### src/rtl/vga_pkg.sv
//------------------------------------------------------------------------------
// vga_pkg
// 640x480@60 timing defaults, colour constants and shared types.
// Revision: 1.0
//------------------------------------------------------------------------------
`default_nettype none

package vga_pkg;

  localparam int H_ACTIVE = 640;
  localparam int H_FP     = 16;
  localparam int H_SYNC   = 96;
  localparam int H_BP     = 48;
  localparam int H_TOTAL  = H_ACTIVE + H_FP + H_SYNC + H_BP;

  localparam int V_ACTIVE = 480;
  localparam int V_FP     = 10;
  localparam int V_SYNC   = 2;
  localparam int V_BP     = 33;
  localparam int V_TOTAL  = V_ACTIVE + V_FP + V_SYNC + V_BP;

  localparam int CNT_W    = 10;

  typedef logic [2:0] rgb_t;

  localparam rgb_t BLACK = 3'b000;
  localparam rgb_t BLUE  = 3'b001;
  localparam rgb_t GREEN = 3'b010;
  localparam rgb_t RED   = 3'b100;
  localparam rgb_t WHITE = 3'b111;

  typedef struct packed {
    logic hsync;
    logic vsync;
    logic active;
  } sync_t;

  function automatic logic in_range(logic [CNT_W-1:0] v,
                                    logic [CNT_W-1:0] lo,
                                    logic [CNT_W-1:0] hi);
    return (v >= lo) && (v <= hi);
  endfunction

endpackage

`default_nettype wire

### src/rtl/vga_if.sv
//------------------------------------------------------------------------------
// vga_if
// Raster coordinates, returned colour and pin-level outputs of the VGA stage.
// Revision: 1.0
//------------------------------------------------------------------------------
`default_nettype none

interface vga_if;
  logic [2:0] color_px;
  logic [9:0] x_px;
  logic [9:0] y_px;
  logic       activevideo;
  logic       line_start;
  logic       frame_start;
  logic       hsync;
  logic       vsync;
  logic       r;
  logic       g;
  logic       b;

  modport master (
    input  color_px,
    output x_px, y_px, activevideo, line_start, frame_start,
    output hsync, vsync, r, g, b
  );

  modport slave (
    output color_px,
    input  x_px, y_px, activevideo, line_start, frame_start,
    input  hsync, vsync, r, g, b
  );
endinterface

`default_nettype wire

### src/rtl/vga_delay.sv
//------------------------------------------------------------------------------
// vga_delay
// WIDTH x DEPTH shift register, asynchronously reset to RST_VAL.
// Revision: 1.0
//------------------------------------------------------------------------------
`default_nettype none

module vga_delay #(
  parameter int               WIDTH   = 1,
  parameter int               DEPTH   = 1,
  parameter logic [WIDTH-1:0] RST_VAL = '0
) (
  input  logic             clk,
  input  logic             rst,
  input  logic [WIDTH-1:0] d_i,
  output logic [WIDTH-1:0] q_o
);

  logic [WIDTH-1:0] stage_q [DEPTH];

  always_ff @(posedge clk or posedge rst) begin
    if (rst) begin
      for (int i = 0; i < DEPTH; i++) begin
        stage_q[i] <= RST_VAL;
      end
    end else begin
      stage_q[0] <= d_i;
      for (int i = 1; i < DEPTH; i++) begin
        stage_q[i] <= stage_q[i-1];
      end
    end
  end

  assign q_o = stage_q[DEPTH-1];

endmodule

`default_nettype wire

### src/rtl/vga_timing.sv
//------------------------------------------------------------------------------
// vga_timing
// VGA raster counters, sync generation and pixel output stage. Defining
// VGA_TEST_PATTERN_EN replaces color_px with eight 80-pixel colour bars.
// Revision: 1.0
//------------------------------------------------------------------------------
`default_nettype none

module vga_timing
  import vga_pkg::*;
#(
  parameter int H_ACTIVE = vga_pkg::H_ACTIVE,
  parameter int H_FP     = vga_pkg::H_FP,
  parameter int H_SYNC   = vga_pkg::H_SYNC,
  parameter int H_BP     = vga_pkg::H_BP,
  parameter int V_ACTIVE = vga_pkg::V_ACTIVE,
  parameter int V_FP     = vga_pkg::V_FP,
  parameter int V_SYNC   = vga_pkg::V_SYNC,
  parameter int V_BP     = vga_pkg::V_BP,
  parameter bit HS_POL   = 1'b0,
  parameter bit VS_POL   = 1'b0,
  parameter int PIPE_DLY = 1
) (
  input  logic  clk,
  input  logic  rst,
  vga_if.master vga
);

  localparam int H_TOT = H_ACTIVE + H_FP + H_SYNC + H_BP;
  localparam int V_TOT = V_ACTIVE + V_FP + V_SYNC + V_BP;

  localparam logic [CNT_W-1:0] H_LAST   = CNT_W'(H_TOT - 1);
  localparam logic [CNT_W-1:0] V_LAST   = CNT_W'(V_TOT - 1);
  localparam logic [CNT_W-1:0] H_ACT_C  = CNT_W'(H_ACTIVE);
  localparam logic [CNT_W-1:0] V_ACT_C  = CNT_W'(V_ACTIVE);
  localparam logic [CNT_W-1:0] HS_START = CNT_W'(H_ACTIVE + H_FP);
  localparam logic [CNT_W-1:0] HS_END   = CNT_W'(H_ACTIVE + H_FP + H_SYNC - 1);
  localparam logic [CNT_W-1:0] VS_START = CNT_W'(V_ACTIVE + V_FP);
  localparam logic [CNT_W-1:0] VS_END   = CNT_W'(V_ACTIVE + V_FP + V_SYNC - 1);

  generate
    if (H_TOT > 1024 || V_TOT > 1024) begin : g_chk_total
      $error("vga_timing: H_TOTAL and V_TOTAL must not exceed 1024");
    end
    if (PIPE_DLY < 1 || PIPE_DLY > 4) begin : g_chk_dly
      $error("vga_timing: PIPE_DLY must be in 1..4");
    end
  endgenerate

  logic             run_q;
  logic [CNT_W-1:0] h_cnt_q, h_cnt_d;
  logic [CNT_W-1:0] v_cnt_q, v_cnt_d;
  logic             activevideo_q, activevideo_d;
  logic             line_start_q, line_start_d;
  logic             frame_start_q, frame_start_d;

  always_ff @(posedge clk or posedge rst) begin
    if (rst) begin
      run_q         <= 1'b0;
      h_cnt_q       <= '0;
      v_cnt_q       <= '0;
      activevideo_q <= 1'b0;
      line_start_q  <= 1'b0;
      frame_start_q <= 1'b0;
    end else begin
      run_q         <= 1'b1;
      h_cnt_q       <= h_cnt_d;
      v_cnt_q       <= v_cnt_d;
      activevideo_q <= activevideo_d;
      line_start_q  <= line_start_d;
      frame_start_q <= frame_start_d;
    end
  end

  // The first edge after reset holds (0,0) so that coordinate is presented
  // as a full clock with frame_start; counting starts on the next edge.
  always_comb begin
    h_cnt_d = h_cnt_q;
    v_cnt_d = v_cnt_q;
    if (run_q) begin
      if (h_cnt_q == H_LAST) begin
        h_cnt_d = '0;
        v_cnt_d = (v_cnt_q == V_LAST) ? '0 : v_cnt_q + 1'b1;
      end else begin
        h_cnt_d = h_cnt_q + 1'b1;
      end
    end
    activevideo_d = (h_cnt_d < H_ACT_C) && (v_cnt_d < V_ACT_C);
    line_start_d  = (h_cnt_d == '0);
    frame_start_d = (h_cnt_d == '0) && (v_cnt_d == '0);
  end

  // Raw flags are forced inactive while the held (0,0) clock is shown, so
  // each coordinate enters the delay line exactly once.
  sync_t w_raw;

  always_comb begin
    w_raw.hsync  = (run_q && in_range(h_cnt_q, HS_START, HS_END)) ? HS_POL : ~HS_POL;
    w_raw.vsync  = (run_q && in_range(v_cnt_q, VS_START, VS_END)) ? VS_POL : ~VS_POL;
    w_raw.active = run_q && (h_cnt_q < H_ACT_C) && (v_cnt_q < V_ACT_C);
  end

  sync_t w_dly;
  rgb_t  w_rgb;

`ifdef VGA_TEST_PATTERN_EN
  localparam int                 DLY_W   = 6;
  localparam logic [DLY_W-1:0]   DLY_RST = {~HS_POL, ~VS_POL, 1'b0, BLACK};

  rgb_t             w_bar;
  rgb_t             w_bar_dly;
  logic [DLY_W-1:0] w_dly_q;

  assign w_bar = 3'(h_cnt_q / 10'd80);

  vga_delay #(
    .WIDTH   (DLY_W),
    .DEPTH   (PIPE_DLY),
    .RST_VAL (DLY_RST)
  ) u_delay (
    .clk (clk),
    .rst (rst),
    .d_i ({w_raw, w_bar}),
    .q_o (w_dly_q)
  );

  assign {w_dly, w_bar_dly} = w_dly_q;
  assign w_rgb = w_dly.active ? w_bar_dly : BLACK;
`else
  localparam int                 DLY_W   = 3;
  localparam logic [DLY_W-1:0]   DLY_RST = {~HS_POL, ~VS_POL, 1'b0};

  logic [DLY_W-1:0] w_dly_q;

  vga_delay #(
    .WIDTH   (DLY_W),
    .DEPTH   (PIPE_DLY),
    .RST_VAL (DLY_RST)
  ) u_delay (
    .clk (clk),
    .rst (rst),
    .d_i (w_raw),
    .q_o (w_dly_q)
  );

  assign w_dly = w_dly_q;
  // color_px is already PIPE_DLY clocks late, matching the delayed flag.
  assign w_rgb = w_dly.active ? rgb_t'(vga.color_px) : BLACK;
`endif

  assign vga.x_px        = h_cnt_q;
  assign vga.y_px        = v_cnt_q;
  assign vga.activevideo = activevideo_q;
  assign vga.line_start  = line_start_q;
  assign vga.frame_start = frame_start_q;
  assign vga.hsync       = w_dly.hsync;
  assign vga.vsync       = w_dly.vsync;
  assign vga.r           = w_rgb[2];
  assign vga.g           = w_rgb[1];
  assign vga.b           = w_rgb[0];

endmodule

`default_nettype wire
### src/flat_wrapper.sv
// flat-port wrapper written by rule: the top's interface ports become plain ports
module vga_timing_flat import vga_pkg::*;
#(
  parameter int H_ACTIVE = vga_pkg::H_ACTIVE,
  parameter int H_FP     = vga_pkg::H_FP,
  parameter int H_SYNC   = vga_pkg::H_SYNC,
  parameter int H_BP     = vga_pkg::H_BP,
  parameter int V_ACTIVE = vga_pkg::V_ACTIVE,
  parameter int V_FP     = vga_pkg::V_FP,
  parameter int V_SYNC   = vga_pkg::V_SYNC,
  parameter int V_BP     = vga_pkg::V_BP,
  parameter bit HS_POL   = 1'b0,
  parameter bit VS_POL   = 1'b0,
  parameter int PIPE_DLY = 1
)
  (clk, rst, vga_color_px, vga_x_px, vga_y_px, vga_activevideo, vga_line_start, vga_frame_start, vga_hsync, vga_vsync, vga_r, vga_g, vga_b);
  vga_if vga_i ();
  input  logic clk;
  input  logic rst;
  input wire logic [$bits(vga_i.color_px)-1:0] vga_color_px;
  output wire logic [$bits(vga_i.x_px)-1:0] vga_x_px;
  output wire logic [$bits(vga_i.y_px)-1:0] vga_y_px;
  output wire logic [$bits(vga_i.activevideo)-1:0] vga_activevideo;
  output wire logic [$bits(vga_i.line_start)-1:0] vga_line_start;
  output wire logic [$bits(vga_i.frame_start)-1:0] vga_frame_start;
  output wire logic [$bits(vga_i.hsync)-1:0] vga_hsync;
  output wire logic [$bits(vga_i.vsync)-1:0] vga_vsync;
  output wire logic [$bits(vga_i.r)-1:0] vga_r;
  output wire logic [$bits(vga_i.g)-1:0] vga_g;
  output wire logic [$bits(vga_i.b)-1:0] vga_b;
  assign vga_i.color_px = vga_color_px;
  assign vga_x_px = vga_i.x_px;
  assign vga_y_px = vga_i.y_px;
  assign vga_activevideo = vga_i.activevideo;
  assign vga_line_start = vga_i.line_start;
  assign vga_frame_start = vga_i.frame_start;
  assign vga_hsync = vga_i.hsync;
  assign vga_vsync = vga_i.vsync;
  assign vga_r = vga_i.r;
  assign vga_g = vga_i.g;
  assign vga_b = vga_i.b;
  vga_timing #(.H_ACTIVE(H_ACTIVE), .H_FP(H_FP), .H_SYNC(H_SYNC), .H_BP(H_BP), .V_ACTIVE(V_ACTIVE), .V_FP(V_FP), .V_SYNC(V_SYNC), .V_BP(V_BP), .HS_POL(HS_POL), .VS_POL(VS_POL), .PIPE_DLY(PIPE_DLY)) u_core (.clk(clk), .rst(rst), .vga(vga_i));
endmodule
### config.mk
export PLATFORM = asap7
export DESIGN_NAME = vga_timing_flat
export DESIGN_NICKNAME = d
export VERILOG_FILES = /design/src/rtl/vga_pkg.sv /design/src/rtl/vga_if.sv /design/src/rtl/vga_delay.sv /design/src/rtl/vga_timing.sv /design/src/flat_wrapper.sv
export SDC_FILE = /design/constraint.sdc
export NUM_CORES = 1
export LEC_CHECK = 0
export ABC_AREA = 1
export ABC_CLOCK_PERIOD_IN_PS = 309
export BUFFER_PORTS_ARGS = -buffer_cell BUFx2_ASAP7_75t_R
export CORE_AREA = 1.2 1.2 10.8 11
export CORNER = TC
export CTS_BUF_LIST = BUFx2_ASAP7_75t_R
export CTS_CLUSTER_SIZE = 20
export DETAILED_ROUTE_END_ITERATION = 10
export DIE_AREA = 0 0 12 12.2
export GPL_TIMING_DRIVEN = 0
export PLACE_DENSITY = 0.53
export SLEW_MARGIN = 20
export SYNTH_ARGS = -nofsm -noshare
export SYNTH_HDL_FRONTEND = slang
export SYNTH_SLANG_ARGS = --single-unit
### constraint.sdc
# times in ps, capacitances in fF
create_clock -name clk -period 309 [get_ports clk]
set_clock_uncertainty 5 [all_clocks]
set_input_delay 30.9 -clock clk [delete_from_list [all_inputs] [get_ports clk]]
set_output_delay 30.9 -clock clk [all_outputs]
set_load 2 [all_outputs]
After elaboration in Yosys (flattened, before gate mapping):

Cells that the tools add are included.

* order comparisons: 8
* reduce and logical (&&, ||, !) cells: 10
* $add $sub $neg: 2
* eq/ne operators: 2
* mux-type cells: 8

Operators by type and width (count)
* 2-to-1 mux 10 bit: 5
* adder 10 x 1 -> 10 bit (second input constant): 2
* == test 10 bit (second input constant): 2
* zero test 10 bit: 2
* < comparator 10 bit (second input constant): 2
* < comparator 10 x 9 -> 1 bit (second input constant): 2
* greater-or-equal comparator 10 bit (second input constant): 1
* greater-or-equal comparator 10 x 9 -> 1 bit (second input constant): 1
* less-or-equal comparator 10 bit (second input constant): 1
* less-or-equal comparator 10 x 9 -> 1 bit (second input constant): 1
* logical AND 1 bit: 8
* 2-to-1 mux 3 bit: 1
* 2-to-1 mux 1 bit: 2

* word-level logic and storage cells: 37
* register bits: 27
* input bits: 5

Longest topological paths before layout:

Gate-level depths: netlist of run 1.

* word-level depth: 6
* gate-level depth with buffers: 10
* depth with buffers taken out: 10

Modules after synthesis:

From an unflattened synthesis of run 1, not the netlist that was laid out.

* cell total of the unflattened synthesis: 209
* area total of the unflattened synthesis: 27.440 um^2

Modules (own cells, without submodules)
* vga_timing: cells each 201, area each 25.967 um^2, seq. area each 9.098 um^2, times used 1
* vga_delay: cells each 8, area each 1.473 um^2, seq. area each 1.137 um^2, times used 1

Worst setup path before layout of run 1:

No wires, ideal clock.

* kind: register -> register
* start: reg u_core.h_cnt_q[0], in the netlist u_core.vga.x_px[0]
* end: reg u_core.frame_start_q, in the netlist u_core.vga.frame_start
* clock period less this slack: 294.2 ps
* library setup time: 23.1 ps
* data required time: 280.9 ps
* slack: 14.8 ps
* path buffers: 0
* cell stages (with the launch flop): 11
* data arrival time: 266.2 ps
* path through: DFFASRHQNx1 NOR2x2 NAND2x2 NOR2x2 NAND2x1 NAND2x1 NAND2x1 NAND2x1 NOR2x2 NAND2x2 NOR3x2

* longest elaborated chain between the ends: 5

RTL lines
* start: declaration: RTL line vga_timing.sv:51 `logic [CNT_W-1:0] h_cnt_q, h_cnt_d;`
* start signal: assignment: RTL line vga_timing.sv:67 `h_cnt_q <= h_cnt_d;`
* adder 10 x 1 -> 10 bit / == test 10 bit (equally long branches): RTL line vga_timing.sv:85, vga_timing.sv:81
* 2-to-1 mux 10 bit: RTL line vga_timing.sv:81 `if (h_cnt_q == H_LAST) begin`
* 2-to-1 mux 10 bit: RTL line vga_timing.sv:80 `if (run_q) begin`
* zero test 10 bit: RTL line vga_timing.sv:90 `frame_start_d = (h_cnt_d == '0) && (v_cnt_d == '0);`
* logical AND 1 bit (*): RTL line vga_timing.sv:90
* via u_core.frame_start_d: RTL line vga_timing.sv:55 `logic frame_start_q, frame_start_d;`
* end signal: assignment: RTL line vga_timing.sv:71 `frame_start_q <= frame_start_d;`
* end: declaration: RTL line vga_timing.sv:55

The timed path passes the listed nets; every way through them passes the cells marked *.

Worst setup path in the final report of run 1:

* start: reg u_core.h_cnt_q[0], in the netlist u_core.vga.x_px[0]
* end: reg u_core.frame_start_q, in the netlist u_core.vga.frame_start

* longest elaborated chain between the ends: 5

RTL lines
* == test 10 bit: RTL line vga_timing.sv:81
* 2-to-1 mux 10 bit: RTL line vga_timing.sv:81
* 2-to-1 mux 10 bit: RTL line vga_timing.sv:80
* via u_core.v_cnt_d[0]: RTL line vga_timing.sv:52 `logic [CNT_W-1:0] v_cnt_q, v_cnt_d;`
* zero test 10 bit: RTL line vga_timing.sv:90
* logical AND 1 bit: RTL line vga_timing.sv:90
* via u_core.frame_start_d: RTL line vga_timing.sv:55

The timed path passes the listed nets, and every way through them passes these cells.

==> metrics.yaml, run 1 <==
sta:
  worst_pin_slew_ps: 58.9
  fin_crit_ps: 301
  drv_slew: 0
  rsz0062_at_grt: "true"
  final-hold-violation-count: 0
  slew_headroom: 0.816
  finalSetupViolCount: 0
  fin_tns_setup_ps: 0
  finalCritPeriodShare: 0.973
  hold_slack_ps: 6.64
  max_freq_mhz: 3330
layout:
  final_core_util: 0.382
  most-common-layout-cells: "INVx1 (40), BUFx2 (38), TIEHIx1 (28)"
  drive_gt1_frac: 0.347
  seq_area_sq_um: 10.2
  multi_input_area_sq_um: 14.6
  antenna_cells: 0
  final_nets: 283
  num-fill-cells: 496
  layout_commonest_cell: "INVx1"
  area_delta_synth_final_pct: 28.9
global_routing:
  track_usage: 0.0431
  grt_pass1_wl_um: 821
  grt_remaining_overflow: 0
  grt_pass1_vias: 1710
  grt_max_degree: 28
run_status:
  status: "completed"
logic_synthesis:
  syn-cell-area_sq_um: 26.8
  synth_cell_type_count: 25
  ys_seq_elements: 27
  ys.warnings.count: 1
  avgSynthCellArea_sq_um: 0.136
  syn_inst: 197
  seq_area_frac_synth: 0.382
detailed_routing:
  via_per_inst: 4.95
  vias: 1718
  postRouteWirelength_um: 502
  ant_nets: 0
  drcViolationCount: 0
  drtPass1Iterations: 4
  wire_per_inst_um: 1.45
  drt_iter0_drc: 19
placement:
  port_buffers: 32
  dp_hpwl_um: 405
  gp_congestion: 0.538
cts:
  clk_pin_slew_ps: 46
  clock_latency_ps: 52
  cts_sinks: 27
  clk_path_buf_depth: 2
  root_buffer: "BUFx2"
  h-tree-depth: 1
  cts_tree: "done"
  cts_made_buffers: 3
worst_setup_path:
  crit_slowest_cell: "DFFASRHQNx1"
  cp_cell_sequence: "NOR2x2, NAND2x2, NOR2x2, NAND2x2, BUFx3, OAI21x1, NOR3x1, NAND2x1, NOR3x2"
  critPathKind: "reg -> reg"
  crit_path_end_kind: "flip-flop"
  cp.required_ps: 341
  critPathArrivalTime_ps: 332
  slowest_delay_ps: 87
  critPathBufInv: 1
  crit_family: "simple AND/OR/NAND/NOR gates"
  cp-start-kind: "flip-flop"
  worstPathMaxFanout: 6
die:
  die_h_um: 12.2
  rows: 35
  initial_utilization: 0.297
  die_w_um: 12
  die_area_sq_um: 146
  coreArea_sq_um: 90.3
  boundaryPins: 33
power:
  powerDensity_nw_per_um2: 9560
  p_leak_nw: 25.5
  max-vdd-ir-drop_mv: 2.81
run:
  cap_violations: 0
hold_path:
  min_path_type: "in -> async"
final timing paths:
path | from | end | slack (ps) | cells past startpoint
max in group asynchronous | rst | u_core.u_delay.q_o[2]$_DFF_PP1_ | 225 | 5
min in group clk | u_core.vga.y_px[9]$_DFF_PP0_ | u_core.u_delay.q_o[0]$_DFF_PP0_ | 71 | 1
setup reg to reg | u_core.vga.x_px[0]$_DFF_PP0_ | u_core.vga.frame_start$_DFF_PP0_ | 8 | 9
hold reg to reg | u_core.vga.y_px[9]$_DFF_PP0_ | u_core.u_delay.q_o[0]$_DFF_PP0_ | 71 | 1
hold / removal | rst | u_core.vga.y_px[1]$_DFF_PP0_ | 7 | 4
setup / recovery | u_core.vga.x_px[0]$_DFF_PP0_ | u_core.vga.frame_start$_DFF_PP0_ | 8 | 9
routing by layer:
layer,vias up,track usage,wire length (um)
M1,720,-,-
M2,922,0.0966,216
M3,56,0.0889,247
M4,20,0.0106,22
M5,0,0.0125,16
M6,0,0,0
M7,-,0,0
synthesized netlist by cell type:
library cell	instances	area [sq um]
NAND2x1	22	1.92
NAND3x1	7	1.12
INVx1	41	1.79
NAND2x2	4	0.583
BUFx4f	1	0.117
OAI21x1	7	0.816
XNOR2x2	1	0.160
XOR2x2	6	0.962
DFFASRHQNx1	27	10.2
AND2x2	5	0.437
NOR3x2	2	0.583
OR2x2	2	0.175
INVx2	5	0.292
OA21x2	1	0.102
AO21x1	1	0.0875
AND3x1	4	0.350
AND5x1	1	0.117
AOI21x1	9	1.05
NOR2x1	26	2.27
TIEHIx1	1	0.0437
OR3x1	4	0.350
NAND3x2	2	0.583
OR4x1	2	0.204
NOR3x1	7	1.12
NOR2x2	9	1.31
layout make-up:
class | instances | area share
Buffer | 1 | 0.00338
Clock buffer | 4 | 0.00844
Inverter | 46 | 0.0608
Multi-Input combinational cell | 122 | 0.423
Sequential cell | 27 | 0.296
Tap cell | 70 | 0.0591
Tie cell | 28 | 0.0355
Timing Repair Buffer | 49 | 0.113
cell families (layout without fill, tap and decap cells):
| group | after synthesis | count (layout) | synth area share |
|---|---|---|---|
| xor+xnor | 7 | 7 | 0.0419 |
| other cells | 1 | 28 | 0.00163 |
| flops | 27 | 27 | 0.382 |
| compound gates | 18 | 18 | 0.0767 |
| simple gates | 97 | 97 | 0.416 |
| buf+inv | 47 | 100 | 0.0822 |
tightest hold or removal path: stages:
cell and delay (ps):
BUFx2 15, BUFx2 17, BUFx2 17, INVx1 23
state kept, by name, indices dropped and copies added (netlist names):
register and count:
u_core.vga.x_px 10, u_core.vga.y_px 10, u_core.u_delay.q_o 3, u_core.run_q 1
u_core.vga.activevideo 1, u_core.vga.frame_start 1, u_core.vga.line_start 1
report_power, final:
group / switching (W) / internal [W] / leakage (nW)
clock network: 0.0000318 / 0.0000133 / 0.273
registers: 0.0000207 / 0.0000958 / 4.29
logic: 0.0000967 / 0.0000718 / 20.9
total: 0.000149 / 0.000181 / 25.5
stage by stage:
stage	instance area [sq um]	power (W)	std cells	setup slack [ps]
floorplan	28.0	0.000240	224	14.8
global placement	32.4	0.000269	326	-7.72
detailed placement	32.4	0.000270	326	-8.61
CTS	33.5	0.000326	338	1.23
global route	34.5	0.000347	347	-4.55
finish	34.5	0.000330	347	8.33
repair_timing:
action                                  4_1_cts  5_1_grt
endpoints found under the hold margin         0        3
pin swaps                                     4       12
cloned                                        0        0
hold buffers                                  0        2
setup buffers                                 8        5
endpoints found under the setup margin        3        2
gates resized for setup                       2        3
Note: power is estimated with default switching activity, not from simulation.
==> run 2, diff against run 1 <==
--- a/config.mk
+++ b/config.mk
@@ -8,14 +8,15 @@
 export ABC_AREA = 1
 export ABC_CLOCK_PERIOD_IN_PS = 309
 export BUFFER_PORTS_ARGS = -buffer_cell BUFx2_ASAP7_75t_R
+export CELL_PAD_IN_SITES_DETAIL_PLACEMENT = 0
+export CELL_PAD_IN_SITES_GLOBAL_PLACEMENT = 2
 export CORE_AREA = 1.2 1.2 10.8 11
 export CORNER = TC
-export CTS_BUF_LIST = BUFx2_ASAP7_75t_R
 export CTS_CLUSTER_SIZE = 20
 export DETAILED_ROUTE_END_ITERATION = 10
 export DIE_AREA = 0 0 12 12.2
 export GPL_TIMING_DRIVEN = 0
-export PLACE_DENSITY = 0.53
+export PLACE_DENSITY = 0.71
 export SLEW_MARGIN = 20
 export SYNTH_ARGS = -nofsm -noshare
 export SYNTH_HDL_FRONTEND = slang
==> run 2 against run 1 <==
  * Worst setup slack better by 7.6 ps
  * Worst hold slack lost 5.8 ps
  * Combinational power increased by 9%
  * Utilization up 0.76 points
  * Maximum frequency is 2.6% higher
  * Count of clock-buffer cells in the layout stayed put
  * First-iteration DRC count down 21%
  * Sequential share of layout area decreased by 0.58 points
  * Design area increased by 2.0%
  * Critical endpoint unchanged
  * Largest cell class unchanged
==> metrics.yaml, run 2 (synthesis results as in run 1) <==
run_status:
  status: "completed"
worst_setup_path:
  critPathKind: "reg -> reg"
  critPathArrivalTime_ps: 338
  cp.required_ps: 354
  crit_path_end_kind: "flip-flop"
  cp-start-kind: "flip-flop"
  worstPathMaxFanout: 5
power:
  max-vdd-ir-drop_mv: 2.91
  switching_share: 0.443
  p_leak_nw: 27.0
  pwr-share-clk: 0.133
  internal-power_w: 0.000192
  p_comb_frac: 0.534
  p_total_w: 0.000344
  powerDensity_nw_per_um2: 9770
  p_switching_w: 0.000153
  p_seq_frac: 0.333
cts:
  root_buffer: "BUFx2"
  clk_path_buf_depth: 2
  clock_latency_ps: 53
  cts_sinks: 27
  cts_tree: "done"
  cts_made_buffers: 3
  h-tree-depth: 1
  clk_pin_slew_ps: 49
sta:
  rsz0062_at_grt: "false"
  fin_crit_ps: 293
  slew_headroom: 0.695
  fin_tns_setup_ps: 0
  fin_ws_ps: 16.0
  hold_slack_ps: 0.831
  finalSetupViolCount: 0
  finalCritPeriodShare: 0.948
  max_freq_mhz: 3410
  final-hold-violation-count: 0
  worst_pin_slew_ps: 97.6
  drv_slew: 0
die:
  rows: 35
  die_h_um: 12.2
  boundaryPins: 33
  coreArea_sq_um: 90.3
  initial_utilization: 0.297
  die_w_um: 12
  die_area_sq_um: 146
detailed_routing:
  drtPass1Iterations: 2
  postRouteWirelength_um: 532
  vias: 1773
  drcViolationCount: 0
  drt_iter0_drc: 15
  ant_nets: 0
  wire_per_inst_um: 1.50
  via_per_inst: 5.01
placement:
  dp_hpwl_um: 423
  gp_congestion: 0.514
  placedCellCount: 326
  place_ws_ps: -8.47
  port_buffers: 32
global_routing:
  track_usage: 0.0458
  grt_pass1_vias: 1782
  grt_pass1_wl_um: 877
  grt_remaining_overflow: 0
  grt_max_degree: 28
layout:
  finalNonFillerCells: 354
  final_nets: 290
  area_delta_synth_final_pct: 31.4
  drive_gt1_frac: 0.359
  layout_commonest_cell: "INVx1"
  most-common-layout-cells: "INVx1 (40), BUFx2 (37), TIEHIx1 (28)"
  antenna_cells: 0
run:
  cap_violations: 0
hold_path:
  min_path_type: "in -> async"
## run 2: area by class of cell
type	count	area (sq um)
fillers	493	55.1
repair buffers	56	4.65
plain buffers	1	0.117
multi-input cells	122	14.6
tie cells	28	1.22
well taps	70	2.04
flip-flops and latches	27	10.2
clock buffers	4	0.292
inverters	46	2.10
## run 2: metal layers
layer	part of all wire	wire [um]	vias to the layer above	GRT usage
M7	0	0	-	0
M6	0	0	0	0
M5	0.030	16	0	0.0112
M4	0.043	23	19	0.0109
M3	0.49	263	54	0.0945
M2	0.43	228	966	0.105
M1	-	-	734	-
## run 2: critical path, cell delays in order (launching register included)
cell and delay (ps):
DFFASRHQNx1 86, INVx2 18, NAND2x1 23, NOR3x2 27
NAND2x2 33, OAI21x1 18, AOI21x1 26, NOR2x2 17
NAND2x2 20, NOR3x2 16
## run 2: per-stage QoR
step	utilization	instance area [sq um]
CTS	0.375	33.9
global placement	0.358	32.4
floorplan	-	28.0
finish	0.390	35.2
global route	0.390	35.2
detailed placement	0.358	32.4
## run 2: final timing paths
| kind | start | endpoint | slack (ps) | cells after the start |
|---|---|---|---|---|
| max | u_core.vga.x_px[4]$_DFF_PP0_ | u_core.vga.frame_start$_DFF_PP0_ | 16 | 9 |
| min | rst | u_core.vga.y_px[1]$_DFF_PP0_ | 0.8 | 3 |
| max reg2reg | u_core.vga.x_px[4]$_DFF_PP0_ | u_core.vga.frame_start$_DFF_PP0_ | 16 | 9 |
| min reg2reg | u_core.vga.y_px[9]$_DFF_PP0_ | u_core.u_delay.q_o[0]$_DFF_PP0_ | 75 | 1 |
| max in group asynchronous | rst | u_core.u_delay.q_o[2]$_DFF_PP1_ | 223 | 4 |
| min in group clk | u_core.vga.y_px[9]$_DFF_PP0_ | u_core.u_delay.q_o[0]$_DFF_PP0_ | 75 | 1 |
## run 2: what timing repair did
item | 4_1_cts | 5_1_grt
hold buffers | 0 | 1
setup buffers | 11 | 11
endpoints found under the setup margin | 3 | 1
gates resized for setup | 2 | 2
hold endpoints to repair | 0 | 7
pin swaps | 4 | 7
## run 2: power by group through the flow
stage	registers [W]	clock network (W)	logic, W
global placement	0.000122	0	0.000148
finish	0.000114	0.0000458	0.000184
floorplan	0.000119	0	0.000121
global route	0.000116	0.0000494	0.000195
detailed placement	0.000122	0	0.000148
CTS	0.000116	0.0000477	0.000170
==> run 3, diff against run 2 <==
--- a/config.mk
+++ b/config.mk
@@ -5,18 +5,17 @@
 export SDC_FILE = /design/constraint.sdc
 export NUM_CORES = 1
 export LEC_CHECK = 0
-export ABC_AREA = 1
 export ABC_CLOCK_PERIOD_IN_PS = 309
 export BUFFER_PORTS_ARGS = -buffer_cell BUFx2_ASAP7_75t_R
 export CELL_PAD_IN_SITES_DETAIL_PLACEMENT = 0
 export CELL_PAD_IN_SITES_GLOBAL_PLACEMENT = 2
-export CORE_AREA = 1.2 1.2 10.8 11
+export CORE_AREA = 1.2 1.2 10.1 10.3
 export CORNER = TC
 export CTS_CLUSTER_SIZE = 20
 export DETAILED_ROUTE_END_ITERATION = 10
-export DIE_AREA = 0 0 12 12.2
+export DIE_AREA = 0 0 11.3 11.5
 export GPL_TIMING_DRIVEN = 0
-export PLACE_DENSITY = 0.71
+export PLACE_DENSITY = 0.72
 export SLEW_MARGIN = 20
 export SYNTH_ARGS = -nofsm -noshare
 export SYNTH_HDL_FRONTEND = slang
==> run 3 against run 2 <==
  * The run now ends with setup timing unresolved
  * Critical endpoint unchanged
  * Sequential cell count is the same
  * Non-clock buffer count shrank 3
  * Cell count shrank 12%
  * Combinational power shrank 37%
  * Worst setup slack lost 66 ps
  * Global-route usage is essentially flat
  * Critical path type unchanged
  * Highest routed layer unchanged
  * Count of clock-buffer cells in the layout is the same
==> metrics.yaml, run 3 <==
detailed_routing:
  postRouteWirelength_um: 490
  wl_m3_um: 217
  drtPass1Iterations: 4
  drt_iter0_drc: 44
  wl_m2_um: 227
  drcViolationCount: 0
  ant_nets: 0
  wire_per_inst_um: 1.58
  via_per_inst: 5.46
  vias: 1697
  wl_m4_um: 33
power:
  p_total_w: 0.000280
  powerDensity_nw_per_um2: 9240
  p_leak_nw: 25.0
  max-vdd-ir-drop_mv: 2.17
logic_synthesis:
  syn_inst: 168
  avgSynthCellArea_sq_um: 0.138
  async_reset_ff_frac: 1.00
  synth_cell_type_count: 28
  yosys-top-cells-count: "INVx1 (33), DFFASRHQNx1 (27), OR3x1 (11), OR4x1 (11), XNOR2x2 (11)"
  synthTopCellsByArea: "DFFASRHQNx1 (44%), XNOR2x2 (7.6%), INVx1 (6.2%), OR4x1 (4.8%), OR3x1 (4.2%)"
  synth_top_area_share: 0.442
  yosysMostFrequentCell: "INVx1"
  seq_area_frac_synth: 0.442
  ys.warnings.count: 1
  syn-cell-area_sq_um: 23.2
  ys_seq_elements: 27
  yosys.area.top_type: "DFFASRHQNx1"
  synth_ff_type: "DFFASRHQNx1"
die:
  boundaryPins: 33
  coreArea_sq_um: 78.9
  die_w_um: 11.3
  die_area_sq_um: 130
  rows: 33
  die_h_um: 11.5
  initial_utilization: 0.293
placement:
  placedCellCount: 293
  port_buffers: 32
  place_ws_ps: -87.1
  dp_hpwl_um: 368
  gp_congestion: 0.533
worst_setup_path:
  cp.required_ps: 340
  critPathArrivalTime_ps: 390
  crit_family: "simple AND/OR/NAND/NOR gates"
  reg2reg_depth: 7
  critPathKind: "reg -> reg"
  crit_top_cell: "OR4x1"
  cp_cell_sequence: "OR5x1, OR4x1, BUFx6f, OR4x1, XNOR2x2, AND4x1, AND4x2"
  slowest_delay_ps: 72
  path_depth: 7
  crit_slowest_cell: "DFFASRHQNx1"
  worstPathMaxFanout: 8
  crit_path_end_kind: "flip-flop"
  cp-start-kind: "flip-flop"
  critPathBufInv: 1
cts:
  cts_made_buffers: 3
  cts_sinks: 27
  clk_pin_slew_ps: 50
  h-tree-depth: 1
  cts_tree: "done"
  clock_latency_ps: 54
  root_buffer: "BUFx2"
  clk_path_buf_depth: 2
layout:
  num-fill-cells: 465
  area_delta_synth_final_pct: 30.8
  final_core_util: 0.384
  most-common-layout-cells: "BUFx2 (41), INVx1 (33), TIEHIx1 (28)"
  finalNonFillerCells: 311
  drive_gt1_frac: 0.380
  layout_commonest_cell: "BUFx2"
  final_nets: 251
  antenna_cells: 0
sta:
  rsz0062_at_grt: "true"
  fin_ws_ps: -49.9
  final-hold-violation-count: 0
  fin_crit_ps: 359
  worst_pin_slew_ps: 61.9
  drv_slew: 0
  finalSetupViolCount: 4
  finalCritPeriodShare: 1.16
  slew_headroom: 0.806
  max_freq_mhz: 2790
hold_path:
  min_path_type: "in -> async"
global_routing:
  track_usage: 0.0456
  grt_remaining_overflow: 0
  grt_pass1_vias: 1575
  grt_pass1_wl_um: 770
  grt_max_degree: 28
run_status:
  violations: "setup timing"
  status: "finished, violations left"
run:
  cap_violations: 0
[run 3: cell types whose count changed in the layout (fill, tap and decap cells not counted), moves of 8 or more]
cell and delta:
NOR2x2 -10, OR4x1 +9, NOR2x1 -19, NAND2x1 -16, XNOR2x2 +10, AOI21x1 -8
[run 3: repair_timing]
item / CTS / global route
pin swaps: 2 / 11
gates resized for setup: 1 / 0
setup buffers: 6 / 6
hold buffers: 0 / 2
cloned: 0 / 0
endpoints found under the setup margin: 10 / 7
endpoints found under the hold margin: 0 / 5
[run 3: where the power goes]
group | switching [W] | leakage, nW | internal [W]
logic | 0.0000580 | 20.2 | 0.0000583
registers | 0.0000128 | 4.30 | 0.0000948
clock network | 0.0000321 | 0.512 | 0.0000237
[run 3: metrics by stage]
stage | setup TNS (ps) | cell area (sq um) | hold WS, ps
global placement | -308 | 28.6 | 70.3
global route | -164 | 30.3 | 5.64
finish | -121 | 30.3 | 8.10
detailed placement | -312 | 28.6 | 70.7
CTS | -162 | 29.6 | 29.5
floorplan | -157 | 24.3 | 58.7
[run 3: kinds of logic (layout without fill, tap and decap cells)]
family | after synthesis | in the layout | share of synthesized area
other | 1 | 28 | 0.00189
DFF | 27 | 27 | 0.442
xor gates and xnor gates | 12 | 12 | 0.0831
and+or+nand+nor | 68 | 68 | 0.284
AOI/OAI and AO/OA | 19 | 19 | 0.0919
buffers and inverters | 41 | 91 | 0.0970
[run 3: layer usage]
layer / global-route usage / part of all wire / vias up
M7: 0 / 0 / -
M6: 0 / 0 / 0
M2: 0.117 / 0.46 / 945
M5: 0.0157 / 0.027 / 0
M3: 0.0809 / 0.44 / 63
M4: 0.0113 / 0.067 / 13
M1: - / - / 676
[run 3: worst register-to-register path: cells and delay by family, from the launching register on]
family / cells / stage delay (ps)
AND/OR/NAND/NOR: 5 / 209
flip-flops: 1 / 72
XOR/XNOR: 1 / 34
buffers and inverters: 1 / 23
[run 3: area by class of cell]
cell class                 count  area (sq um)  share of cell area
multi-input combinational     99          10.6               0.351
sequential                    27          10.2               0.338
timing repair buffer          48          3.88               0.128
tap                           66          1.92              0.0636
inverter                      33          1.44              0.0477
tie                           28          1.22              0.0404
buffer                         6         0.525              0.0173
clock buffer                   4         0.423              0.0140
[run 3: path summary, 6_finish.rpt]
check	from	endpoint	slack, ps
max	u_core.vga.x_px[0]$_DFF_PP0_	u_core.vga.frame_start$_DFF_PP0_	-50
min	rst	u_core.vga.y_px[1]$_DFF_PP0_	8
max reg2reg	u_core.vga.x_px[0]$_DFF_PP0_	u_core.vga.frame_start$_DFF_PP0_	-50
min reg2reg	u_core.vga.y_px[3]$_DFF_PP0_	u_core.vga.y_px[3]$_DFF_PP0_	69
max in group asynchronous	rst	u_core.vga.y_px[5]$_DFF_PP0_	207
min in group clk	u_core.vga.y_px[3]$_DFF_PP0_	u_core.vga.y_px[3]$_DFF_PP0_	69
